==> config.mk <==
export PLATFORM = ihp-sg13g2
export DESIGN_NAME = mem_arbiter
export DESIGN_NICKNAME = d
export VERILOG_FILES = /design/src/rtl/mem_arbiter.sv
export SDC_FILE = /design/constraint.sdc
export NUM_CORES = 1
export LEC_CHECK = 0
export BUFFER_PORTS_ARGS = -buffer_cell sg13g2_buf_2
export CAP_MARGIN = 30
export CORE_MARGIN = 22
export CORE_UTILIZATION = 25
export CTS_BUF_LIST = sg13g2_buf_4
export DETAILED_ROUTE_END_ITERATION = 6
export PLACE_DENSITY = 0.48
export SLEW_MARGIN = 20
export SYNTH_ARGS = -nofsm -noshare
export SYNTH_HDL_FRONTEND = slang
export SYNTH_SLANG_ARGS = --single-unit
export TNS_END_PERCENT = 5
==> constraint.sdc <==
create_clock -name clk -period 2.75 [get_ports clk]
set_clock_uncertainty 0.1 [all_clocks]
set_input_delay 0.6875 -clock clk [delete_from_list [all_inputs] [get_ports clk]]
set_output_delay 0.6875 -clock clk [all_outputs]
set_load 0.1 [all_outputs]
==> src/rtl/mem_arbiter.sv <==
// Round-robin arbiter between an instruction-fetch port and a load/store port
// sharing one synchronous single-port RAM; sub-word stores use read-modify-write.
module mem_arbiter (
  input  logic        clk,
  input  logic        rst,
  input  logic        f_req,
  input  logic [7:0]  f_addr,
  output logic        f_gnt,
  output logic        f_valid,
  output logic [31:0] f_rdata,
  input  logic        d_req,
  input  logic        d_we,
  input  logic [7:0]  d_addr,
  input  logic [1:0]  d_off,
  input  logic [1:0]  d_size,
  input  logic [31:0] d_wdata,
  output logic        d_gnt,
  output logic        d_valid,
  output logic [31:0] d_rdata,
  output logic [7:0]  ram_addr,
  output logic        ram_we,
  output logic [31:0] ram_din,
  input  logic [31:0] ram_dout,
  output logic        busy
);

  localparam logic [2:0] IDLE   = 3'd0;
  localparam logic [2:0] F_WAIT = 3'd1;
  localparam logic [2:0] D_WAIT = 3'd2;
  localparam logic [2:0] RMW    = 3'd3;
  localparam logic [2:0] D_DONE = 3'd4;

  logic [2:0]  state, next_state;
  logic        last_f;
  logic [7:0]  addr_q;
  logic        we_q;
  logic [1:0]  size_q, off_q;
  logic [31:0] wdata_q;
  logic [31:0] f_hold, d_hold;
  logic        idle, grant_f, grant_d, word_store, d_load_valid;
  logic [3:0]  lane_mask;
  logic [31:0] wide_data, merged;

  // Grants are suppressed while rst is high so a reset cycle never starts an access.
  assign idle       = (state == IDLE);
  assign grant_f    = idle && !rst && f_req && (!d_req || !last_f);
  assign grant_d    = idle && !rst && d_req && (!f_req || last_f);
  assign word_store = grant_d && d_we && d_size[1];
  assign f_gnt      = grant_f;
  assign d_gnt      = grant_d;
  assign busy       = !idle;

  assign f_valid      = (state == F_WAIT) && !rst;
  assign d_valid      = ((state == D_WAIT) || (state == D_DONE)) && !rst;
  assign d_load_valid = (state == D_WAIT) && !we_q && !rst;
  assign f_rdata      = f_valid ? ram_dout : f_hold;
  assign d_rdata      = d_load_valid ? ram_dout : d_hold;

  // Store data is replicated across lanes so the lane mask alone selects what lands.
  always_comb begin
    lane_mask = 4'b0000;
    if (size_q == 2'b00) lane_mask[off_q] = 1'b1;
    else if (off_q[1])   lane_mask = 4'b1100;
    else                 lane_mask = 4'b0011;
    wide_data = (size_q == 2'b00) ? {4{wdata_q[7:0]}} : {2{wdata_q[15:0]}};
    merged = ram_dout;
    for (int i = 0; i < 4; i++)
      if (lane_mask[i]) merged[8*i +: 8] = wide_data[8*i +: 8];
  end

  always_comb begin
    ram_addr = addr_q;
    ram_we   = 1'b0;
    ram_din  = '0;
    if (grant_f) begin
      ram_addr = f_addr;
    end else if (grant_d) begin
      ram_addr = d_addr;
      if (word_store) begin
        ram_we  = 1'b1;
        ram_din = d_wdata;
      end
    end else if (state == RMW && !rst) begin
      ram_we  = 1'b1;
      ram_din = merged;
    end
  end

  always_comb begin
    next_state = IDLE;
    case (state)
      IDLE: begin
        if (grant_f)      next_state = F_WAIT;
        else if (grant_d) next_state = (d_we && !d_size[1]) ? RMW : D_WAIT;
      end
      RMW:     next_state = D_DONE;
      default: next_state = IDLE;
    endcase
  end

  always_ff @(posedge clk) begin
    if (rst) begin
      state   <= IDLE;
      last_f  <= 1'b1;
      addr_q  <= '0;
      we_q    <= 1'b0;
      size_q  <= '0;
      off_q   <= '0;
      wdata_q <= '0;
      f_hold  <= '0;
      d_hold  <= '0;
    end else begin
      state <= next_state;
      if (grant_f) begin
        last_f <= 1'b1;
        addr_q <= f_addr;
      end else if (grant_d) begin
        last_f  <= 1'b0;
        addr_q  <= d_addr;
        we_q    <= d_we;
        size_q  <= d_size;
        off_q   <= d_off;
        wdata_q <= d_wdata;
      end
      if (f_valid)      f_hold <= ram_dout;
      if (d_load_valid) d_hold <= ram_dout;
    end
  end

endmodule

==> run_results.csv, run 1 <==
group,metric,value,unit
placement,dpl.hpwl,24400,um
route,drt_iter0_markers,184,
sta,drv_fanout,1,
min_path,hold_class,"flip-flop to flip-flop",
min_path,hold_start,"wdata_q[15]",
pwr,cellLeakagePower,1520,nW
floorplan,n_tap_cell,0,
clock_tree,clockBufferDepth,2,
sta,post-route-period-util,0.954,
global_routing,grt_pass1_vias,5152,
pwr,p_sw,0.853,mW
clock_tree,cts_tree,"built",
setup_path,path_common_cell,"buf_2",
pwr,p_int,2.63,mW
floorplan,die-area,0.0576,mm2
pwr,p_seq_frac,0.569,
clock_tree,path_clk_slew,0.05,ns
sta,fin_crit,2.62,ns
sta,finalSetupTns,0,ns
synth,yosysSeqAreaShare,0.495,
setup_path,reg2reg_slack,0.91,ns
floorplan,core,0.0378,mm2
sta,rsz0062_at_grt,"false",
pwr,total_power,3.49,mW
setup_path,rr_endpoint,"wdata_q[3]",
global_routing,grt_max_degree,17,
final_layout,finish.instance_area,0.0165,mm2
setup_path,reg2regPathDepth,10,
synth,yosysTopAreaCell,"dfrbpq_1",
synth,yosys_warnings,1,
route,drc,0,
sta,slew_headroom,0.810,
sta,setup_violations,0,
floorplan,io_pins,199,
sta,slew_viol_final,0,
outcome,status,"finished with violations",
global_routing,antenna_found_initial,0,
synth,ys.flop_type,"dfrbpq_1",
floorplan,initial_core_util,0.254,
outcome,violations,"fanout limit",
pwr,ir_worst_vdd,4100,uV
floorplan,die_h,240,um
min_path,hold_depth,2,
flow_run,maxCapViolCount,0,
route,ant_nets,0,
route,wl_metal2,15300,um
synth,yosys-top-cells-count,"dfrbpq_1, nand2_1, nand3_1, mux2_1, nor2b_1",
synth,syn_avg_cell_area,17.4,um2
synth,synthCells,552,
clock_tree,cts_hold_buffers,0,
synth,yosysMostFrequentCell,"dfrbpq_1",
placement,placed_area,0.0162,mm2
setup_path,cp_max_fo,8,
synth,synthesis.area,0.00961,mm2
clock_tree,cts_setup_buffers,0,
sta,hold_violations,0,
min_path,worstHoldEndpoint,"wdata_q[15]",
setup_path,r2r_start,"state[1]",
route,wl_per_cell,32.1,um
final_layout,antenna-diode-count,0,
final_layout,areaGrowthSynthToFinish,71.7,%
final_layout,final_nets,976,
route,dr.pass1.iters,4,
pwr,power_density,212,mW/mm2
setup_path,startpoint_type,"input pin",
clock_tree,cts.sinks,97,
route,routed_wl,28900,um
floorplan,die_w,240,um
clock_tree,numCtsBuffers,17,
synth,ys_top_cells_by_area,"dfrbpq_1, nand3_1, mux2_1, nand2_1, mux2_2",
clock_tree,h-tree-depth,4,
setup_path,critPathArrivalTime,1.84,ns
sta,worstMarginPinSlew,0.477,ns
global_routing,track_usage,0.0672,
pwr,switching_share,0.245,
route,wl_metal4,356,um
setup_path,worstPathRequired,1.96,ns
route,vias_per_cell,5.19,
setup_path,cp-end-kind,"primary output",
synth,ys_ff_latch,97,
floorplan,rows,51,
clock_tree,clkLatencyLatePin,0.31,ns
global_routing,grt_pass1_wl,41600,um
pwr,combPwrFrac,0.263,
setup_path,cpMaxStageDelayCell,"and4_1",
placement,numPortBuffers,198,
setup_path,critPathKind,"input pin to primary output",
synth,yosysTopAreaCellShare,0.495,
setup_path,crit_chain,"buf_2 -> nor4_1 -> buf_4 -> and4_1 -> buf_8 -> buf_2 -> nand2_1 -> nand3_1 -> buf_16",
global_routing,overflow,0,
route,num_vias,4671,
route,wl_metal3,13200,um
synth,ys_types,29,
pwr,power_frac_clock,0.168,
setup_path,cpPeakStageDelay,0.20,ns
sta,max_freq,381,MHz
placement,gp_congestion,0.569,
clock_tree,cts_resized,0,
final_layout,drive_above_1_share,0.329,
clock_tree,root_buffer,"buf_4",
-- final cells by class --
| type | instances | area (um2) |
|---|---|---|
| repair buffers | 267 | 6300 |
| flip-flops and latches | 97 | 4750 |
| clock inverters | 15 | 81.6 |
| multi-input cells | 400 | 4370 |
| clock buffers | 17 | 247 |
| inverters | 7 | 39.9 |
| tie cells | 97 | 704 |
| fillers | 2250 | 21300 |
-- placed cells by master (no fill, tap or decap), types with 2 or more instances in the layout --
master / n
and3_1: 8
o21ai_1: 5
nand3b_1: 2
a21oi_1: 23
nor2b_2: 30
buf_8: 3
nand2_1: 92
nand2b_1: 3
inv_1: 21
nor2b_1: 34
nand3_1: 84
nor2_1: 16
buf_2: 101
buf_16: 108
a221oi_1: 8
nor4_2: 2
mux2_2: 30
nor2_2: 2
mux2_1: 41
buf_4: 19
or2_1: 4
buf_1: 53
nor4_1: 2
nor3_1: 10
tiehi: 97
dfrbpq_1: 97
-- metal layers --
layer / track usage / vias up / share of wire
Metal1: - / 2530 / -
Metal2: 0.160 / 2100 / 0.53
Metal3: 0.112 / 41 / 0.46
Metal4: 0.00227 / 0 / 0.012
Metal5: 0 / - / 0
-- worst max-delay path, delay by kind of cell --
family | cells | cell delay, ns
buffers and inverters | 5 | 0.60
and+or+nand+nor | 4 | 0.54
-- state kept, by name (all words and copies together), names as in the netlist --
name	count
addr_q	8
last_f	1
we_q	1
f_hold	32
off_q	2
size_q	2
wdata_q	16
d_hold	32
state	3
-- cells by family (layout without fill, tap and decap cells) --
kind of cell,after synthesis,in the layout,synth area share
AO/OA/AOI/OAI,36,36,0.0385
XOR/XNOR,1,1,0.00151
buffers and inverters,54,306,0.0508
multiplexers,71,71,0.140
AND/OR/NAND/NOR,292,292,0.274
other,1,97,0.000755
flip-flops,97,97,0.495
-- stage by stage --
stage	hold slack [ns]	cells	setup slack, ns	util
6_report	0.207	900	0.126	0.437
5_1_grt	0.222	900	0.0301	0.437
4_1_cts	0.207	900	0.0593	0.437
3_5_place_dp	0.192	868	0.0621	0.428
3_3_place_gp	0.185	868	0.0992	0.428
2_1_floorplan	0.178	648	-0.211	-
-- power by group through the flow --
stage	combinational, mW	sequential [mW]	clock (mW)
2_1_floorplan	0.475	2.01	0
3_3_place_gp	0.920	2.02	0
3_5_place_dp	0.920	2.02	0
4_1_cts	0.922	1.99	0.614
5_1_grt	0.958	1.99	0.666
6_report	0.916	1.99	0.587
-- worst max path at each step --
stage,from,endpoint,slack [ns],depth (start not counted)
final,rst,ram_din[1],0.13,9
after global routing,rst,ram_din[1],0.03,9
after CTS,rst,ram_din[27],0.06,9
after detailed placement,rst,ram_din[27],0.06,9
after global placement,rst,ram_din[16],0.1,8
after floorplan,rst,ram_addr[2],-0.21,7
Note: power is estimated with default switching activity, not from simulation.
==> inputs of run 2 (changes only) <==
--- a/config.mk
+++ b/config.mk
@@ -7,11 +7,11 @@
 export LEC_CHECK = 0
 export BUFFER_PORTS_ARGS = -buffer_cell sg13g2_buf_2
 export CAP_MARGIN = 30
-export CORE_MARGIN = 22
-export CORE_UTILIZATION = 25
+export CORE_MARGIN = 30
+export CORE_UTILIZATION = 45
 export CTS_BUF_LIST = sg13g2_buf_4
 export DETAILED_ROUTE_END_ITERATION = 6
-export PLACE_DENSITY = 0.48
+export PLACE_DENSITY = 0.76
 export SLEW_MARGIN = 20
 export SYNTH_ARGS = -nofsm -noshare
 export SYNTH_HDL_FRONTEND = slang
==> run 2 against run 1 <==
Compared with the run above: the flow still finishes with violations (fanout limit); cell area decreased by 0.39%; critical path depth unchanged; register-to-register slack about the same; count of clock-buffer cells in the layout unchanged; non-clock buffer count decreased by 7; routed wire length increased by 9.9%; maximum frequency decreased by 1.8%; sequential cell count unchanged; sequential share of layout area increased by 0.11 points.
==> run_results.csv, run 2 (same netlist as run 1, synthesis figures left out) <==
group,metric,value,unit
outcome,status,"finished with violations",
outcome,violations,"fanout limit",
route,wl_per_cell,35.6,um
pwr,ir_worst_vdd,3230,uV
route,wl_metal4,1610,um
flow_run,maxCapViolCount,0,
setup_path,startpoint_type,"input pin",
setup_path,cp-end-kind,"primary output",
pwr,cellLeakagePower,507,nW
placement,dpl.hpwl,26700,um
sta,slew_viol_final,0,
clock_tree,cts_tree,"built",
pwr,power_density,212,mW/mm2
final_layout,final_nets,969,
sta,hold_violations,0,
final_layout,drive_above_1_share,0.335,
final_layout,layout_common_cells,"buf_16, buf_2, dfrbpq_1, tiehi, nand2_1",
final_layout,instances_no_fill,893,
clock_tree,clkLatencyLatePin,0.29,ns
floorplan,die_w,206,um
route,dr.pass1.iters,4,
global_routing,track_usage,0.0976,
clock_tree,root_buffer,"buf_4",
clock_tree,cts_hold_buffers,0,
global_routing,grt_pass1_vias,5301,
sta,rsz0062_at_grt,"true",
clock_tree,clockBufferDepth,2,
floorplan,initial_core_util,0.460,
final_layout,layout_commonest_cell,"buf_16",
clock_tree,numCtsBuffers,17,
global_routing,grt_max_degree,17,
route,num_vias,5265,
floorplan,io_pins,199,
route,routed_wl,31800,um
floorplan,die-area,0.0425,mm2
placement,gp_congestion,0.593,
global_routing,overflow,0,
floorplan,n_tap_cell,0,
clock_tree,path_clk_slew,0.05,ns
final_layout,areaGrowthSynthToFinish,71.0,%
floorplan,rows,38,
setup_path,cp_max_fo,6,
floorplan,die_h,206,um
final_layout,nFillCells,743,
setup_path,critPathArrivalTime,1.88,ns
min_path,hold_class,"flip-flop to flip-flop",
global_routing,antenna_found_initial,0,
final_layout,finish.instance_area,0.0164,mm2
placement,dp_cells,859,
route,ant_nets,0,
sta,setup_violations,0,
placement,numPortBuffers,198,
route,drt_iter0_markers,403,
min_path,hold_start,"wdata_q[15]",
global_routing,grt_pass1_wl,44900,um
sta,post-route-period-util,0.972,
placement,placed_area,0.0161,mm2
sta,fin_crit,2.67,ns
route,vias_per_cell,5.90,
setup_path,worstPathRequired,1.96,ns
setup_path,r2r_start,"state[1]",
floorplan,core,0.0209,mm2
pwr,total_power,3.49,mW
setup_path,crit_path_start,"rst",
route,wl_metal2,17600,um
setup_path,critPathKind,"input pin to primary output",
route,wl_metal3,12600,um
sta,drv_fanout,1,
final_layout,antenna-diode-count,0,
sta,slew_headroom,0.780,
clock_tree,cts.sinks,97,
sta,max_freq,374,MHz
route,drc,0,
clock_tree,h-tree-depth,4,
final_layout,top_regs,"d_hold: 32 flops, f_hold: 32 flops, wdata_q: 16 flops",
sta,worstMarginPinSlew,0.551,ns
run 2: cell count changes in the layout (fill, tap and decap cells not counted), sizes merged:
cell | before | now
buf | 284 | 277
run 2: power breakdown:
group | internal, mW | total [mW] | switching, mW
registers | 1.97 | 1.99 | 0.0204
logic | 0.423 | 0.933 | 0.510
clock network | 0.243 | 0.567 | 0.324
run 2: timing repair:
item / in CTS / in global routing
setup buffers: 0 / 2
pin swaps: 0 / 1
gates resized for setup: 4 / 7
setup endpoints to repair: 27 / 32
cloned: 0 / 0
run 2: final cells by class:
cell class | count | area [um2] | area share
Sequential cell | 97 | 4750 | 0.289
Inverter | 7 | 39.9 | 0.00243
Tie cell | 97 | 704 | 0.0429
Timing Repair Buffer | 260 | 6230 | 0.379
Clock buffer | 17 | 247 | 0.0150
Clock inverter | 15 | 81.6 | 0.00497
Multi-Input combinational cell | 400 | 4370 | 0.266
run 2: worst max-delay path, stage by stage:
cell	delay (ns)
buf_2	0.09
nor4_1	0.20
buf_2	0.15
nand3_1	0.12
inv_2	0.12
buf_1	0.14
a221oi_1	0.08
nor2_1	0.17
buf_16	0.14
run 2: routing by layer:
layer   vias up  track usage  part of all wire
Metal1     2519            -                 -
Metal2     2499        0.265              0.55
Metal3      244        0.137              0.40
Metal4        3      0.00311             0.051
Metal5        -            0            0.0011
run 2: per-stage QoR:
stage           util  setup TNS [ns]  setup WS, ns  hold slack (ns)
6_report       0.786               0        0.0784            0.211
5_1_grt        0.786        -0.00358      -0.00199            0.231
4_1_cts        0.785               0        0.0148            0.214
3_5_place_dp   0.769          -0.984       -0.0703            0.195
3_3_place_gp   0.769               0        0.0835            0.187
2_1_floorplan      -           -1.48        -0.211            0.178
run 2: final timing paths:
check	end	slack (ns)	cells past startpoint
max	ram_addr[6]	0.08	9
min	wdata_q[15]	0.21	2
max reg2reg	wdata_q[5]	0.92	9
min reg2reg	wdata_q[15]	0.21	2
